$ cat config.mk
export PLATFORM = ihp-sg13g2
export DESIGN_NAME = alu_arbiter
export DESIGN_NICKNAME = d
export VERILOG_FILES = /design/src/rtl/alu_pkg.sv /design/src/rtl/alu.sv /design/src/rtl/alu_arbiter.sv
export SDC_FILE = /design/constraint.sdc
export NUM_CORES = 1
export LEC_CHECK = 0
export ABC_AREA = 1
export BUFFER_PORTS_ARGS = -buffer_cell sg13g2_buf_2
export CAP_MARGIN = 0
export CORE_MARGIN = 24
export CORE_UTILIZATION = 43
export DETAILED_ROUTE_END_ITERATION = 6
export GPL_ROUTABILITY_DRIVEN = 0
export HOLD_SLACK_MARGIN = 0.1
export MAX_ROUTING_LAYER = Metal4
export SYNTH_ARGS = -nofsm -noshare
export SYNTH_HDL_FRONTEND = slang
export SYNTH_SLANG_ARGS = --single-unit
$ cat constraint.sdc
create_clock -name clk_w_i -period 6.5 [get_ports clk_w_i]
set_input_delay 0.325 -clock clk_w_i [delete_from_list [all_inputs] [get_ports clk_w_i]]
set_output_delay 0.325 -clock clk_w_i [all_outputs]
set_load 0.05 [all_outputs]
$ cat src/rtl/alu_pkg.sv
// Shared ALU opcodes, flag bit positions and arbiter state encoding.
package alu_pkg;

  localparam logic [3:0] ALU_ADD  = 4'b0000;
  localparam logic [3:0] ALU_SLL  = 4'b0001;
  localparam logic [3:0] ALU_SLT  = 4'b0010;
  localparam logic [3:0] ALU_SLTU = 4'b0011;
  localparam logic [3:0] ALU_XOR  = 4'b0100;
  localparam logic [3:0] ALU_SRL  = 4'b0101;
  localparam logic [3:0] ALU_OR   = 4'b0110;
  localparam logic [3:0] ALU_AND  = 4'b0111;
  localparam logic [3:0] ALU_SUB  = 4'b1000;
  localparam logic [3:0] ALU_SRA  = 4'b1101;

  // flags word is {branch_force_add, store_force_add, addi_sub}
  localparam int FLAG_ADDI_SUB         = 0;
  localparam int FLAG_STORE_FORCE_ADD  = 1;
  localparam int FLAG_BRANCH_FORCE_ADD = 2;

  typedef enum logic [1:0] {
    ST_IDLE = 2'd0,
    ST_EXEC = 2'd1,
    ST_HOLD = 2'd2
  } arb_state_e;

  function automatic logic op_is_legal(input logic [3:0] op, input logic [2:0] flags);
    return flags[FLAG_BRANCH_FORCE_ADD] | flags[FLAG_STORE_FORCE_ADD] |
           (op <= ALU_SUB) | (op == ALU_SRA);
  endfunction

endpackage

$ cat src/rtl/alu.sv
// Combinational ALU datapath: either force flag turns any op into an add.
// Zero latency, no flow control; unknown opcodes produce zero.
module alu
  import alu_pkg::*;
#(
  parameter int XLEN = 32
) (
  input  logic [3:0]      op_i,
  input  logic [XLEN-1:0] a_i,
  input  logic [XLEN-1:0] b_i,
  input  logic [2:0]      flags_i,
  output logic [XLEN-1:0] res_o
);

  localparam int SHW = $clog2(XLEN);

  logic [SHW-1:0] shamt;
  logic           force_add;

  assign shamt     = b_i[SHW-1:0];
  assign force_add = flags_i[FLAG_BRANCH_FORCE_ADD] | flags_i[FLAG_STORE_FORCE_ADD];

  always_comb begin
    res_o = '0;
    if (force_add) begin
      res_o = a_i + b_i;
    end else begin
      case (op_i)
        // addi_sub on ADD marks a decoded subtract that arrived on the add opcode
        ALU_ADD:  res_o = flags_i[FLAG_ADDI_SUB] ? (a_i - b_i) : (a_i + b_i);
        ALU_SLL:  res_o = a_i << shamt;
        ALU_SLT:  res_o = {{(XLEN-1){1'b0}}, ($signed(a_i) < $signed(b_i))};
        ALU_SLTU: res_o = {{(XLEN-1){1'b0}}, (a_i < b_i)};
        ALU_XOR:  res_o = a_i ^ b_i;
        ALU_SRL:  res_o = a_i >> shamt;
        ALU_OR:   res_o = a_i | b_i;
        ALU_AND:  res_o = a_i & b_i;
        ALU_SUB:  res_o = a_i - b_i;
        ALU_SRA:  res_o = $unsigned($signed(a_i) >>> shamt);
        default:  res_o = '0;
      endcase
    end
  end

endmodule

$ cat src/rtl/alu_arbiter.sv
// Round-robin share of one ALU between two ports; request to response in 2 cycles, 1 op per 3 cycles.
// Response holds until the owner's rsp_ready; optional counters under ALU_ARB_PERF_CNT_EN.
module alu_arbiter
  import alu_pkg::*;
#(
  parameter int XLEN = 32
) (
  input  logic            clk_w_i,
  input  logic            rst_w_i_h,
  input  logic [1:0]      req_valid_w_i,
  output logic [1:0]      req_ready_w_o,
  input  logic [3:0]      req0_op_w_i,
  input  logic [3:0]      req1_op_w_i,
  input  logic [XLEN-1:0] req0_a_w_i,
  input  logic [XLEN-1:0] req1_a_w_i,
  input  logic [XLEN-1:0] req0_b_w_i,
  input  logic [XLEN-1:0] req1_b_w_i,
  input  logic [2:0]      req0_flags_w_i,
  input  logic [2:0]      req1_flags_w_i,
  output logic [1:0]      rsp_valid_w_o,
  input  logic [1:0]      rsp_ready_w_i,
  output logic [XLEN-1:0] rsp_data_w_o,
  output logic            rsp_err_w_o_h
`ifdef ALU_ARB_PERF_CNT_EN
  ,
  output logic [31:0]     grant_cnt0_w_o,
  output logic [31:0]     grant_cnt1_w_o,
  output logic [31:0]     stall_cnt_w_o
`endif
);

  arb_state_e      state_q, state_d;
  logic            rr_q, rr_d;
  logic            owner_q, owner_d;
  logic [3:0]      op_q, op_d;
  logic [XLEN-1:0] a_q, a_d, b_q, b_d;
  logic [2:0]      flags_q, flags_d;
  logic [XLEN-1:0] rsp_data_q, rsp_data_d;
  logic            rsp_err_q, rsp_err_d;
  logic [XLEN-1:0] alu_res;

  logic both_vld, any_vld, grant_id, hs;

  assign both_vld = &req_valid_w_i;
  assign any_vld  = |req_valid_w_i;
  assign grant_id = both_vld ? rr_q : req_valid_w_i[1];
  assign hs       = (state_q == ST_IDLE) & any_vld & ~rst_w_i_h;

  alu #(.XLEN(XLEN)) u_alu (
    .op_i    (op_q),
    .a_i     (a_q),
    .b_i     (b_q),
    .flags_i (flags_q),
    .res_o   (alu_res)
  );

  always_ff @(posedge clk_w_i) begin
    if (rst_w_i_h) begin
      state_q    <= ST_IDLE;
      rr_q       <= 1'b0;
      owner_q    <= 1'b0;
      op_q       <= '0;
      a_q        <= '0;
      b_q        <= '0;
      flags_q    <= '0;
      rsp_data_q <= '0;
      rsp_err_q  <= 1'b0;
    end else begin
      state_q    <= state_d;
      rr_q       <= rr_d;
      owner_q    <= owner_d;
      op_q       <= op_d;
      a_q        <= a_d;
      b_q        <= b_d;
      flags_q    <= flags_d;
      rsp_data_q <= rsp_data_d;
      rsp_err_q  <= rsp_err_d;
    end
  end

  always_comb begin
    state_d = state_q;
    case (state_q)
      ST_IDLE: if (hs) state_d = ST_EXEC;
      ST_EXEC: state_d = ST_HOLD;
      ST_HOLD: if (rsp_ready_w_i[owner_q]) state_d = ST_IDLE;
      default: state_d = ST_IDLE;
    endcase
  end

  always_comb begin
    rr_d       = rr_q;
    owner_d    = owner_q;
    op_d       = op_q;
    a_d        = a_q;
    b_d        = b_q;
    flags_d    = flags_q;
    rsp_data_d = rsp_data_q;
    rsp_err_d  = rsp_err_q;
    if (hs) begin
      rr_d    = ~grant_id;
      owner_d = grant_id;
      op_d    = grant_id ? req1_op_w_i    : req0_op_w_i;
      a_d     = grant_id ? req1_a_w_i     : req0_a_w_i;
      b_d     = grant_id ? req1_b_w_i     : req0_b_w_i;
      flags_d = grant_id ? req1_flags_w_i : req0_flags_w_i;
    end
    if (state_q == ST_EXEC) begin
      rsp_err_d  = ~op_is_legal(op_q, flags_q);
      rsp_data_d = rsp_err_d ? '0 : alu_res;
    end
  end

  always_comb begin
    req_ready_w_o = 2'b00;
    rsp_valid_w_o = 2'b00;
    if (hs) req_ready_w_o = {grant_id, ~grant_id};
    if (state_q == ST_HOLD) rsp_valid_w_o = {owner_q, ~owner_q};
  end

  assign rsp_data_w_o  = rsp_data_q;
  assign rsp_err_w_o_h = rsp_err_q;

`ifdef ALU_ARB_PERF_CNT_EN
  logic [31:0] grant_cnt0_q, grant_cnt0_d;
  logic [31:0] grant_cnt1_q, grant_cnt1_d;
  logic [31:0] stall_cnt_q, stall_cnt_d;

  always_comb begin
    grant_cnt0_d = grant_cnt0_q + {31'd0, hs & ~grant_id};
    grant_cnt1_d = grant_cnt1_q + {31'd0, hs & grant_id};
    // a contended IDLE cycle always grants one port, so the other one stalls
    stall_cnt_d  = stall_cnt_q + {31'd0, hs & both_vld};
  end

  always_ff @(posedge clk_w_i) begin
    if (rst_w_i_h) begin
      grant_cnt0_q <= '0;
      grant_cnt1_q <= '0;
      stall_cnt_q  <= '0;
    end else begin
      grant_cnt0_q <= grant_cnt0_d;
      grant_cnt1_q <= grant_cnt1_d;
      stall_cnt_q  <= stall_cnt_d;
    end
  end

  assign grant_cnt0_w_o = grant_cnt0_q;
  assign grant_cnt1_w_o = grant_cnt1_q;
  assign stall_cnt_w_o  = stall_cnt_q;
`endif

endmodule

**Word-level counts from Yosys, hierarchy flattened**

Cells that the tools add are included.
Widths: inputs -> output; s select.

- Register bits: 108
- Bits of input ports: 148
- Output and inout port bits: 37
- Logic and storage cells: 64

- Add/subtract/negate cells: 2
- $lt $le $gt $ge: 4
- Equal/unequal tests: 13
- Shift-type cells: 3
- Mux-type cells: 16
- Bitwise gates (word level): 12
- Reduce and logical (&&, ||, !) cells: 5

Operators with widths:

| cell | number |
|---|---|
| $pmux 32 s10 | 1 |
| $mux 32 | 5 |
| $lt 32x32->1 | 2 |
| $add 32x32->32 | 1 |
| $and 32x32->32 | 1 |
| $or 32x32->32 | 1 |
| $shl 32x5->32 | 1 |
| $shr 32x5->32 | 1 |
| $sshr 32x5->32 | 1 |
| $sub 32x32->32 | 1 |
| $xor 32x32->32 | 1 |
| $eq 4x3->1 const B | 4 |
| $eq 4x2->1 const B | 2 |
| $eq 4x4->1 const B | 2 |
| $mux 2 | 4 |
| $pmux 2 s3 | 1 |
| $eq 4x1->1 const B | 1 |
| $le 4x4->1 const B | 1 |
| $logic_not 4->1 | 1 |
| $mux 4 | 1 |
| $ne 2x2->1 const B | 2 |
| $not 1->1 | 4 |
| $reduce_and 2->1 | 2 |
| $mux 1 | 3 |
| 8 further kinds | 11 |

**Depth between registers and ports, before layout**

Gate-level depths: netlist of run 1.

- Depth in word-level cells: 5
- Gate-level depth with buffers: 57
- Depth with buffers taken out: 56

**By module**

From an unflattened synthesis of run 1, not the netlist that was laid out.

- Cell total of the unflattened synthesis: 2175
- Area total of the unflattened synthesis: 24107.1 µm²

By module, submodules not included:

| module | times used | cells each | area an instance (µm²) | sequential area each (µm²) |
|---|---|---|---|---|
| alu | 1 | 1416 | 12609.3 | 0.0 |
| alu_arbiter | 1 | 759 | 11497.9 | 5290.8 |

**Worst setup path after synthesis of run 1**

Ideal clock, no wire load.

- Kind: register -> register
- Start point: register b_q[1]
- End point: register rsp_data_q[0], in the netlist rsp_data_w_o[0]
- Setup time: 0.126 ns
- Arrival time: 3.020 ns
- Path slack: 3.353 ns
- Cell stages (with the launch flop): 56
- Path buffers: 1
- Clock period less this slack: 3.147 ns
- Cells stage by stage: dfrbpq_1 buf_8 xnor2_1 nand2_2 nand3_1 nand3_1 nand2_2 nand2_2 nand2_2 nand2_2 nand2_2 nand2_2 nand2_2 nand2_2 nand2_2 nand2_2 nand2_2 nand2_2 [20 not listed] nand2_2 nand2_2 nand2_2 nand2_2 nand2_2 nand2_2 nand2_2 nand2_2 nand2_2 nand2_2 nand2_2 nand3_1 nand2_2 nand2_2 a21oi_2 nand2_2 nand2_2 a21oi_2

- Longest elaborated chain between the ends: 4

Ends and longest elaborated chain:

| what | line | text |
|---|---|---|
| from (decl) | alu_arbiter.sv:36 | `logic [XLEN-1:0] a_q, a_d, b_q, b_d;` |
| from (signal assigned) | alu_arbiter.sv:64 | `b_q <= '0;` |
| from (signal assigned) | alu_arbiter.sv:74 | `b_q <= b_d;` |
| $lt 32x32->1 (tied with other cells) | alu.sv:33 | `ALU_SLTU: res_o = {{(XLEN-1){1'b0}}, (a_i < b_i)};` |
| $pmux 32 s10 (*) | alu.sv:28 | `case (op_i)` |
| $mux 32 (*) | alu.sv:25 | `if (force_add) begin` |
| $mux 32 (*) | alu_arbiter.sv:110 | `rsp_data_d = rsp_err_d ? '0 : alu_res;` |
| to (signal assigned) | alu_arbiter.sv:76 | `rsp_data_q <= rsp_data_d;` |
| to (decl) | alu_arbiter.sv:38 | `logic [XLEN-1:0] rsp_data_q, rsp_data_d;` |

Mark *: on every way between the ends. The rest lies on a longest branch, timed or not.
A chain may end at the register's enable or synchronous reset.

**Worst setup path in the final report of run 1**

Ends and elaborated chain as after synthesis.

==> metrics.md, run 1 <==
| Metric | Value |
|---|---|
| Starting Density | 43.6% |
| Critical Path Source Type | flip-flop |
| Vias | 14810 |
| CTS H-tree depth | 4 |
| Post-synth top area share | 25.0% |
| Final period utilization | 60.4% |
| Port bufs | 184 |
| Number of synthesis warnings | 1 |
| Clock insertion delay at the later pin of the skew report | 310 ps |
| RSZ-0062 raised after global routing | no |
| Pin count of the biggest net entering global routing | 17 |
| Worst EP required | 6680 ps |
| Yosys top cell by area | dfrbpq_1 |
| Critical path endpoint category | flip-flop |
| Status | finished with violations |
| Worst clock skew | 6.01 ps |
| Post-CTS Resized | 0 |
| Pwr Density | 95.1 nW/µm² |
| CTS sink count | 108 |
| Clock-pin slew on the worst setup and hold paths | 30 ps |
| Area growth syn-to-layout | 14.4% |
| CTS tree | done |
| CP max stage cell | xnor2_1 |
| Time the worst path needs with I/O delays and setup | 3920 ps |
| Relative slew slack | 69.7% |
| Fin cells | 2241 |
| Metal4 WL post-DR | 6010 µm |
| Max-fanout violation count | 1 |
| Vias in the first global route | 14578 |
| Dpl cells | 2220 |
| Die X | 270 µm |
| FF+latch count, synth | 108 |
| Pleak | 1.59 µW |
| Layout cell share with drive strength beyond 1 | 12.9% |
| Final Hold Viols | 0 |
| Syn Std Cell Area | 21200 µm² |
| Ant diodes | 0 |
| Setup TNS Final | 0 ps |
| Register area share after synthesis | 25.0% |
| CTS Hold Buffers Added | 0 |
| Final setup violation count | 0 |
| Postcts setup bufs | 0 |
| Crit path max fanout | 7 |
| ANT nets after route | 0 |
| Failing checks | max-fanout violations |
| Post-route DRC | 0 |
| Global-route wire length before repair | 107000 µm |
| Initial antenna violation count | 0 |
| WL final | 73400 µm |
| Die height | 270 µm |
| Largest cells by area after synthesis | dfrbpq_1 (25%), a21oi_1 (9.9%), nand2_1 (9.3%) |
| Core area | 48600 µm² |
| Avg WL per Cell | 32.8 µm |
| Post-Synthesis Cells | 1933 |
| CP dominant cell by count | nand2_2 |
| Initial DRC Count | 1436 |
| Crit path largest cell delay | 230 ps |
| Mean number of vias per cell | 6.61 |
| Synth cell types | 32 |
| Most frequent cells in the layout | nand2_1 (271), nor2_1 (270), a21oi_1 (231) |
| Metal3 routed WL | 36700 µm |
| Nets@finish | 2387 |
| Fillers | 3127 |
| Tightest Pin Transition | 760 ps |
| Total iterations of the first detailed-routing run | 5 |
| Max-capacitance violation count | 0 |
| Metal2 WL | 30800 µm |
| Maximum root-to-sink buffer count | 2 |
| CP arrival | 4110 ps |
| Predominant post-synthesis flop cell | dfrbpq_1 |
| F_max | 255 MHz |
| Worst vdd ir | 5.58 mV |
| Mean Syn Cell Area | 11.0 µm² |
| Gr usage total | 17.9% |
| Cell row count | 58 |
| Hold Path Class | input port to flip-flop |
| DP HPWL | 62600 µm |
| Num ports | 185 |
| CTS Root Cell | buf_8 |
| CTS buffer count | 17 |
| Crit Path Class | flip-flop to flip-flop |
| Tap Count | 0 |
| Commonest non-fill, non-tap cell in the layout | nand2_1 |
| Die ar. | 72900 µm² |
| Fin. max-slew vios | 0 |
| Remaining global-route overflow | 0 |
## worst max-delay path: cells and delay by family, from the launching register on
family                 cells  cell delay (ps)
flip-flops                 1              200
XOR/XNOR                   1              230
AO/OA/AOI/OAI              2              140
AND/OR/NAND/NOR           51             3070
buffers and inverters      1              150
## flip-flops by register name, indices dropped and copies added (netlist names)
| signal | flops |
|---|---|
| rsp_err_w_o_h | 1 |
| op_q | 4 |
| flags_q | 3 |
| state_q | 2 |
| rsp_data_w_o | 32 |
| owner_q | 1 |
| rr_q | 1 |
| a_q | 32 |
| b_q | 32 |
## stage by stage
stage	instance area (µm²)	setup WS, ps	power [µW]	hold WS (ps)	util [%]
final	24200	2580	2300	183	49.8
after global routing	24200	2190	2390	151	49.8
after CTS	24200	2690	2280	152	49.8
after detailed placement	23500	2700	1700	300	48.3
after global placement	23500	2860	1690	303	48.3
after floorplan	22000	3350	1480	312	-
## path summary, 6_finish.rpt
kind                                                   start                            to  slack [ps]  cells past startpoint
worst max register to register           b_q[1]$_SDFFE_PP0P_  rsp_data_w_o[0]$_SDFFE_PP0P_        2580                     55
worst min-delay path                               rst_w_i_h          a_q[15]$_SDFFE_PP0P_         180                      2
worst max-delay path                     b_q[1]$_SDFFE_PP0P_  rsp_data_w_o[0]$_SDFFE_PP0P_        2580                     55
worst min register to register  rsp_data_w_o[1]$_SDFFE_PP0P_  rsp_data_w_o[1]$_SDFFE_PP0P_         310                      2
## per-layer routing
| layer | up-vias | share of wire, % | GRT usage, % |
|---|---|---|---|
| Metal4 | 0 | 8.2 | 0.497 |
| Metal5 | - | 0 | - |
| Metal3 | 860 | 50 | 23.3 |
| Metal2 | 6920 | 42 | 28.6 |
| Metal1 | 7030 | - | - |
## cells in the mapped netlist, types with 35 or more instances
master and n:
nand2_1 271, nor2_1 270, a21oi_1 231, inv_1 200, o21ai_1 159, buf_1 131
dfrbpq_1 108, nand3_1 102, nand2_2 73, a221oi_1 58, a22oi_1 54, nand2b_1 44
mux2_1 35, nor3_1 35
## where the power goes
| part | internal [µW] | switching [µW] |
|---|---|---|
| Combinational | 223 | 477 |
| Sequential | 971 | 46.4 |
| Clock | 371 | 214 |
## logic make-up (layout without fill, tap and decap cells)
| family | count (synthesis) | count (layout) | synth area share (%) |
|---|---|---|---|
| simple gates | 866 | 866 | 33.5 |
| compound gates | 528 | 528 | 25.1 |
| buf+inv | 367 | 568 | 11.5 |
| flops | 108 | 108 | 25.0 |
| mux | 35 | 35 | 3.00 |
| xor+xnor | 28 | 28 | 1.92 |
| other cells | 1 | 108 | 0.0343 |
## final cells by class
type	count	area, µm²	share of cell area (%)
Clock buffer	17	749	3.09
Sequential cell	108	5290	21.8
Clock inverter	4	21.8	0.0898
Inverter	204	1120	4.61
Timing Repair Buffer	343	2820	11.7
Tie cell	108	784	3.23
Multi-Input combinational cell	1457	13400	55.5
Power figures use the tool's default switching activity.
==> run 2: changes to the inputs <==
- ABC_AREA: 1 -> 0
- clock period: 6.5 -> 3.3 ns (I/O delays scaled with it)
==> run 2 against run 1 <==
The run still ends with max-fanout violations unresolved. Critical path depth fell by 37. Global-route usage fell by 2.4 points. Maximum frequency rose by 23%. Power rose to 2.5 times the previous value. Final cell count rose by 4.1%. Wire length fell by 2.9%. First-iteration DRC count fell by 8.0%. Highest routed layer unchanged. Register-to-register slack got worse by 2500 ps. Design area rose by 12%. Critical endpoint unchanged. Worst hold slack got worse by 38 ps.
==> metrics.md, run 2 <==
| Metric | Value |
|---|---|
| CTS buffer count | 17 (unchanged) |
| R2R depth | 18 (was 55) |
| Port bufs | 184 (unchanged) |
| Mean number of vias per cell | 6.64 (was 6.61) |
| Die ar. | 80900 µm² (was 72900 µm²) |
| CTS tree | done (unchanged) |
| Final period utilization | 96.4% (was 60.4%) |
| Starting Density | 44.1% (was 43.6%) |
| Pin count of the biggest net entering global routing | 17 (unchanged) |
| Crit path max fanout | 6 (was 7) |
| Fin. max-slew vios | 0 (unchanged) |
| Cells along the critical path | nand2b_2 > a221oi_1 > or4_1 > a221oi_1 > a22oi_1 > nor4_2 > a22oi_1 > a221oi_1 > a21o_2 > and4_1 > a221oi_1 > or4_1 > a221oi_1 > buf_2 > nor3_1 > o21ai_1 > and4_1 > nand2b_1 |
| Post-route DRC | 0 (unchanged) |
| Worst r2r dst | rsp_data_w_o[0]$_SDFFE_PP0P_ (unchanged) |
| Max-fanout violation count | 1 (unchanged) |
| Crit path largest cell delay | 300 ps (was 230 ps) |
| Commonest non-fill, non-tap cell in the layout | nor2_1 (was nand2_1) |
| Worst vdd ir | 7.86 mV (was 5.58 mV) |
| Num ports | 185 (unchanged) |
| Critical Path Source Type | flip-flop (unchanged) |
| DP HPWL | 60300 µm (was 62600 µm) |
| Max-capacitance violation count | 0 (unchanged) |
| Gr usage total | 15.5% (was 17.9%) |
| CP max stage cell | or4_1 (was xnor2_1) |
| Avg WL per Cell | 30.6 µm (was 32.8 µm) |
| Clock-pin slew on the worst setup and hold paths | 30 ps (about the same) |
| Pleak | 1.80 µW (was 1.59 µW) |
| CTS H-tree depth | 4 (unchanged) |
| CP arrival | 3380 ps (was 4110 ps) |
| CTS sink count | 108 (unchanged) |
| Hold path start | req0_a_w_i[25] (was rst_w_i_h) |
| Nets@finish | 2478 (was 2387) |
| Setup TNS Final | 0 ps (unchanged) |
| Maximum root-to-sink buffer count | 2 (unchanged) |
| Commonest cells post-synth | nor2_1 (347), buf_1 (209), o21ai_1 (205), nand2_1 (186), mux2_1 (161) (was nand2_1 (271), nor2_1 (270), a21oi_1 (231), inv_1 (200), o21ai_1 (159)) |
| Final Hold Viols | 0 (unchanged) |
| Vias in the first global route | 15097 (was 14578) |
| Die X | 284 µm (was 270 µm) |
| Global-route wire length before repair | 106000 µm (was 107000 µm) |
| Fillers | 3372 (was 3127) |
| Metal2 WL | 32400 µm (was 30800 µm) |
| Metal3 routed WL | 32600 µm (was 36700 µm) |
| Total iterations of the first detailed-routing run | 5 (unchanged) |
| Crit Path Class | flip-flop to flip-flop (unchanged) |
| Yosys top cell by area | dfrbpq_1 (unchanged) |
| Count leader, synth | nor2_1 (was nand2_1) |
| Largest cells by area after synthesis | dfrbpq_1 (22%), mux2_1 (12%), nor2_1 (10%) (was dfrbpq_1 (25%), a21oi_1 (9.9%), nand2_1 (9.3%)) |
| FF+latch count, synth | 108 (unchanged) |
| Crit path buffers/inverters | 1 (unchanged) |
| Relative slew slack | 73.7% (was 69.7%) |
| Core area | 54500 µm² (was 48600 µm²) |
| Area growth syn-to-layout | 13.5% (was 14.4%) |
| Most frequent cells in the layout | nor2_1 (347), buf_1 (235), o21ai_1 (205) (was nand2_1 (271), nor2_1 (270), a21oi_1 (231)) |
| Top Family by Delay on Critical Path | simple AND/OR/NAND/NOR gates (unchanged) |
| Hold Path Class | input port to flip-flop (unchanged) |
| Initial DRC Count | 1321 (was 1436) |
| Status | finished with violations (unchanged) |
| Syn Std Cell Area | 24000 µm² (was 21200 µm²) |
| Pwr Density | 213 nW/µm² (was 95.1 nW/µm²) |
| Critical path endpoint category | flip-flop (unchanged) |
| Time the worst path needs with I/O delays and setup | 3180 ps (was 3920 ps) |
| Layout cell share with drive strength beyond 1 | 9.43% (was 12.9%) |
| Worst EP required | 3500 ps (was 6680 ps) |
| Initial antenna violation count | 0 (unchanged) |
| Final setup violation count | 0 (unchanged) |
| Mean Syn Cell Area | 11.9 µm² (was 11.0 µm²) |
| Register area share after synthesis | 22.0% (was 25.0%) |
| Remaining global-route overflow | 0 (unchanged) |
| Worst clock skew | 19.2 ps (was 6.01 ps) |
| Number of synthesis warnings | 1 (unchanged) |
| Tightest Pin Transition | 661 ps (was 760 ps) |
| Post-Synthesis Cells | 2013 (was 1933) |
| Post-synth top area share | 22.0% (was 25.0%) |
| CTS Root Cell | buf_8 (unchanged) |
| Failing checks | max-fanout violations (unchanged) |
| Launch point of the worst reg-to-reg path | b_q[1]$_SDFFE_PP0P_ (unchanged) |
| WL final | 71300 µm (was 73400 µm) |
| Predominant post-synthesis flop cell | dfrbpq_1 (unchanged) |
| Vias | 15473 (was 14810) |
| CP dominant cell by count | a221oi_1 (was nand2_2) |
| Metal4 WL post-DR | 6240 µm (was 6010 µm) |
| Reg2Reg Setup Slack | 120 ps (was 2580 ps) |
| Clock insertion delay at the later pin of the skew report | 320 ps (was 310 ps) |
| Cell row count | 61 (was 58) |
| Tap Count | 0 (unchanged) |
| Die height | 284 µm (was 270 µm) |
| Synth cell types | 37 (was 32) |
| ANT nets after route | 0 (unchanged) |
| Ant diodes | 0 (unchanged) |
| F_max | 314 MHz (was 255 MHz) |
| Hold path cells | 4 (was 2) |
| Hold EP | a_q[25]$_SDFFE_PP0P_ (was a_q[15]$_SDFFE_PP0P_) |
| Worst hold margin | 145 ps (was 183 ps) |
[run 2: cell types whose count changed in the layout (fill, tap and decap cells not counted), moves of 21 or more]
| cell | change |
|---|---|
| nor2_1 | +77 |
| nor3_1 | +77 |
| mux2_1 | +126 |
| nand2_2 | -73 |
| nand3_1 | -51 |
| a21oi_1 | -88 |
| xor2_1 | +23 |
| o21ai_1 | +46 |
| nand2_1 | -85 |
| inv_1 | -140 |
| xnor2_1 | +31 |
| buf_1 | +76 |
| and2_1 | +21 |
[run 2: worst max path at each step]
stage,startpoint,to,slack (ps),cells past startpoint
4_1_cts,a_q[1]$_SDFFE_PP0P_,rsp_data_w_o[31]$_SDFFE_PP0P_,60,18
3_5_place_dp,a_q[1]$_SDFFE_PP0P_,rsp_data_w_o[31]$_SDFFE_PP0P_,70,18
2_1_floorplan,b_q[1]$_SDFFE_PP0P_,rsp_data_w_o[30]$_SDFFE_PP0P_,480,22
6_report,b_q[1]$_SDFFE_PP0P_,rsp_data_w_o[0]$_SDFFE_PP0P_,120,18
3_3_place_gp,b_q[0]$_SDFFE_PP0P_,rsp_data_w_o[31]$_SDFFE_PP0P_,150,17
5_1_grt,a_q[1]$_SDFFE_PP0P_,rsp_data_w_o[30]$_SDFFE_PP0P_,-20,19
[run 2: final cells by class]
class | instances | area, µm² | area share, %
clock inverter | 4 | 21.8 | 0.0799
clock buffer | 17 | 749 | 2.75
inverter | 62 | 341 | 1.25
tie | 108 | 784 | 2.88
sequential | 108 | 5290 | 19.4
timing repair buffer | 439 | 3640 | 13.3
multi-input combinational | 1594 | 16400 | 60.3
[run 2: kinds of logic after synthesis]
family | share of synthesized area (%)
xor gates and xnor gates | 4.96
other | 0.0302
muxes | 13.9
AOI/OAI and AO/OA | 20.8
buffers and inverters | 9.60
DFF | 22.0
and+or+nand+nor | 28.7
[run 2: power by group]
group          switching, µW  internal (µW)
sequential               117           1960
clock                    393            732
combinational           1610            997
total                   2120           3690
[run 2: per-stage QoR]
stage | cells | cell area, µm² | total power [µW] | util [%] | setup slack, ps
global placement | 2291 | 26200 | 4590 | 48.2 | 153
global route | 2332 | 27300 | 6120 | 50.1 | -19.2
floorplan | 2120 | 24800 | 3920 | - | 482
detailed placement | 2291 | 26200 | 4610 | 48.2 | 65.6
CTS | 2313 | 27000 | 5760 | 49.6 | 62.3
finish | 2332 | 27300 | 5820 | 50.1 | 119
[run 2: what timing repair did]
action	CTS	global route
hold buffers	1	10
gates resized for setup	0	2
setup buffers	0	9
endpoints found under the setup margin	0	6
endpoints found under the hold margin	1	6
[run 2: per-layer routing]
metal / track usage, % / share of wire (%)
Metal2: 26.1 / 45
Metal3: 18.7 / 46
Metal4: 1.08 / 8.8
Metal5: - / 0
[run 2: worst register-to-register path, stage delays in order (launching register included)]
cell and delay (ps):
dfrbpq_1 240, nand2b_2 140, a221oi_1 100, or4_1 240, a221oi_1 250, a22oi_1 160, nor4_2 210, a22oi_1 130
a221oi_1 160, a21o_2 170, and4_1 210, a221oi_1 100, or4_1 300, a221oi_1 170, buf_2 130, nor3_1 50
o21ai_1 100, and4_1 160, nand2b_1 70
==> run 3: changes to the inputs <==
--- a/config.mk
+++ b/config.mk
@@ -14,5 +14,4 @@
 export GPL_ROUTABILITY_DRIVEN = 0
 export HOLD_SLACK_MARGIN = 0.1
-export MAX_ROUTING_LAYER = Metal4
 export SYNTH_ARGS = -nofsm -noshare
 export SYNTH_HDL_FRONTEND = slang
==> constraint.sdc (replaced) <==
create_clock -name clk_w_i -period 3.3 [get_ports clk_w_i]
set_input_delay 0.33 -clock clk_w_i [delete_from_list [all_inputs] [get_ports clk_w_i]]
set_output_delay 0.33 -clock clk_w_i [all_outputs]
set_load 0.05 [all_outputs]
==> run 3 against run 2 <==
The flow still finishes with violations (max-fanout violations). Clock power about the same. Clock skew fell by 6.2 ps. Sequential power hardly changed. Design area decreased by 0.27%. Power rose by 0.65%. First-iteration DRC count fell by 11%. Utilization shrank 0.14 points. Count of clock-buffer cells in the layout did not move. Maximum frequency decreased by 0.19%. Global-route usage shrank 4.1 points. Largest power group unchanged.
==> metrics.md, run 3 (synthesis results as in run 2) <==
| Metric | Value |
|---|---|
| Dpl ws | 59.2 ps (was 65.6 ps) |
| Proportion of power drawn by the clock network | 19.8% (was 19.4%) |
| Hold path cells | 4 (unchanged) |
| Final critical-path setup slack | 113 ps (was 119 ps) |
| Vias | 15484 (was 15473) |
| Area growth syn-to-layout | 13.1% (was 13.5%) |
| Flop pwr share | 35.7% (was 35.8%) |
| Top Metal Used | Metal5 (was Metal4) |
| Port bufs | 184 (unchanged) |
| Sw Ratio | 36.9% (was 36.5%) |
| Max-fanout violation count | 1 (unchanged) |
| Crit Path Class | flip-flop to flip-flop (unchanged) |
| Post-route DRC | 0 (unchanged) |
| Metal3 routed WL | 32400 µm (was 32600 µm) |
| Die ar. | 80900 µm² (unchanged) |
| Gr usage total | 11.4% (was 15.5%) |
| Worst vdd ir | 9.39 mV (was 7.86 mV) |
| Commonest non-fill, non-tap cell in the layout | nor2_1 (unchanged) |
| CTS Root Cell | buf_8 (unchanged) |
| DP HPWL | 60700 µm (was 60300 µm) |
| Final setup violation count | 0 (unchanged) |
| Remaining global-route overflow | 0 (unchanged) |
| Fin. max-slew vios | 0 (unchanged) |
| Core area | 54500 µm² (unchanged) |
| Global-route wire length before repair | 106000 µm (about the same) |
| Fillers | 3395 (was 3372) |
| Time the worst path needs with I/O delays and setup | 3190 ps (was 3180 ps) |
| Clock-pin slew on the worst setup and hold paths | 30 ps (about the same) |
| Tightest Pin Transition | 563 ps (was 661 ps) |
| ANT nets after route | 0 (unchanged) |
| Metal4 WL post-DR | 7520 µm (was 6240 µm) |
| Max-capacitance violation count | 0 (unchanged) |
| Metal2 WL | 32100 µm (was 32400 µm) |
| Worst clock skew | 13.0 ps (was 19.2 ps) |
| Maximum root-to-sink buffer count | 2 (unchanged) |
| Ant diodes | 0 (unchanged) |
| Pleak | 1.81 µW (was 1.80 µW) |
| Clock insertion delay at the later pin of the skew report | 310 ps (was 320 ps) |
| Sw Pwr | 2160 µW (was 2120 µW) |
| Status | finished with violations (unchanged) |
| Num ports | 185 (unchanged) |
| Starting Density | 44.1% (unchanged) |
| Avg WL per Cell | 31.0 µm (was 30.6 µm) |
| Crit path max fanout | 7 (was 6) |
| Relative slew slack | 77.6% (was 73.7%) |
| CTS Hold Buffers Added | 0 (was 1) |
| Die height | 284 µm (unchanged) |
| Fin cells | 2328 (was 2332) |
| Pin count of the biggest net entering global routing | 17 (unchanged) |
| Hold Path Class | input port to flip-flop (unchanged) |
| CTS buffer count | 17 (unchanged) |
| Most frequent cells in the layout | nor2_1 (345), buf_1 (237), o21ai_1 (205) (was nor2_1 (347), buf_1 (235), o21ai_1 (205)) |
| Nets@finish | 2474 (was 2478) |
| Layout cell share with drive strength beyond 1 | 10.1% (was 9.43%) |
| CTS tree | done (unchanged) |
| Worst hold margin | 282 ps (was 145 ps) |
| R2R depth | 18 (unchanged) |
| Final period utilization | 96.6% (was 96.4%) |
| Mean number of vias per cell | 6.65 (was 6.64) |
| Vias in the first global route | 14922 (was 15097) |
| Critical Path Source Type | flip-flop (unchanged) |
| Pwr Density | 215 nW/µm² (was 213 nW/µm²) |
| CP arrival | 3370 ps (was 3380 ps) |
| Initial DRC Count | 1180 (was 1321) |
| Failing checks | max-fanout violations (unchanged) |
| Final Hold Viols | 0 (unchanged) |
| Total iterations of the first detailed-routing run | 5 (unchanged) |
| CTS sink count | 108 (unchanged) |
| Initial antenna violation count | 0 (unchanged) |
| WL final | 72300 µm (was 71300 µm) |
| Cell row count | 61 (unchanged) |
| F_max | 314 MHz (about the same) |
| Worst EP required | 3490 ps (was 3500 ps) |
| Comb power frac | 44.5% (was 44.9%) |
| Int Power | 3690 µW (about the same) |
| Critical path endpoint category | flip-flop (unchanged) |
| CTS H-tree depth | 4 (unchanged) |
| Tap Count | 0 (unchanged) |
| Die X | 284 µm (unchanged) |
| Dpl cells | 2289 (was 2291) |
## run 3: cell count changes in the layout (fill, tap and decap cells not counted)
cell	previous run	this run
dlygate4sd3_1	11	0
buf_1	235	237
buf_2	193	197
dfrbpq_2	0	6
buf_4	0	1
nor2_1	347	345
nor2_2	0	2
nor4_2	1	3
nor4_1	5	3
dfrbpq_1	108	102
## run 3: worst paths after layout
check	start	endpoint	slack, ps
max	a_q[1]$_SDFFE_PP0P_	rsp_data_w_o[30]$_SDFFE_PP0P_	110
min	rsp_ready_w_i[0]	state_q[1]$_SDFFE_PP0P_	280
max reg2reg	a_q[1]$_SDFFE_PP0P_	rsp_data_w_o[30]$_SDFFE_PP0P_	110
min reg2reg	rsp_err_w_o_h$_SDFFE_PP0P_	rsp_err_w_o_h$_SDFFE_PP0P_	300
## run 3: critical path, cell delays in order, from the launching register on
cell and delay (ps):
dfrbpq_2 230, a22oi_1 90, or3_1 170, a22oi_1 160, o21ai_1 200, a221oi_1 330, o21ai_1 130, nand3_1 100
buf_1 100, a221oi_1 60, nor3_2 180, o21ai_1 170, a221oi_1 330, nor4_2 120, nor3_2 220, and3_1 170
nor4_1 50, nor4_1 170, a21oi_1 90
## run 3: area by class of cell
class                           instances  area [µm²]  area share (%)
Clock buffer                           17         749            2.76
Clock inverter                          4        21.8          0.0801
Inverter                               62         341            1.25
Multi-Input combinational cell       1594       16500            60.6
Sequential cell                       108        5300            19.5
Tie cell                              108         784            2.88
Timing Repair Buffer                  435        3520            13.0
## run 3: power groups by stage
stage	registers, µW	logic [µW]	clock network (µW)
after floorplan	2080	1840	0
after global placement	2100	2490	0
after detailed placement	2100	2510	0
after CTS	2090	2520	1190
after global routing	2110	2810	1230
final	2090	2610	1160
## run 3: stage by stage
stage                     instance area (µm²)  util, %  power (µW)  setup TNS [ps]
after floorplan                         24800        -        3920               0
after global placement                  26200     48.1        4590               0
after detailed placement                26200     48.1        4610               0
after CTS                               27000     49.5        5790               0
after global routing                    27200     49.9        6150            -235
final                                   27200     49.9        5860               0
## run 3: timing repair
item,CTS,global route
setup endpoints to repair,0,7
setup buffers,0,18
gates resized for setup,0,14
## run 3: per-layer routing
| layer | track usage, % | vias to the layer above |
|---|---|---|
| Metal5 | 0.106 | - |
| Metal3 | 18.5 | 860 |
| Metal2 | 26.2 | 7073 |
| Metal4 | 1.69 | 32 |
| Metal1 | - | 7519 |
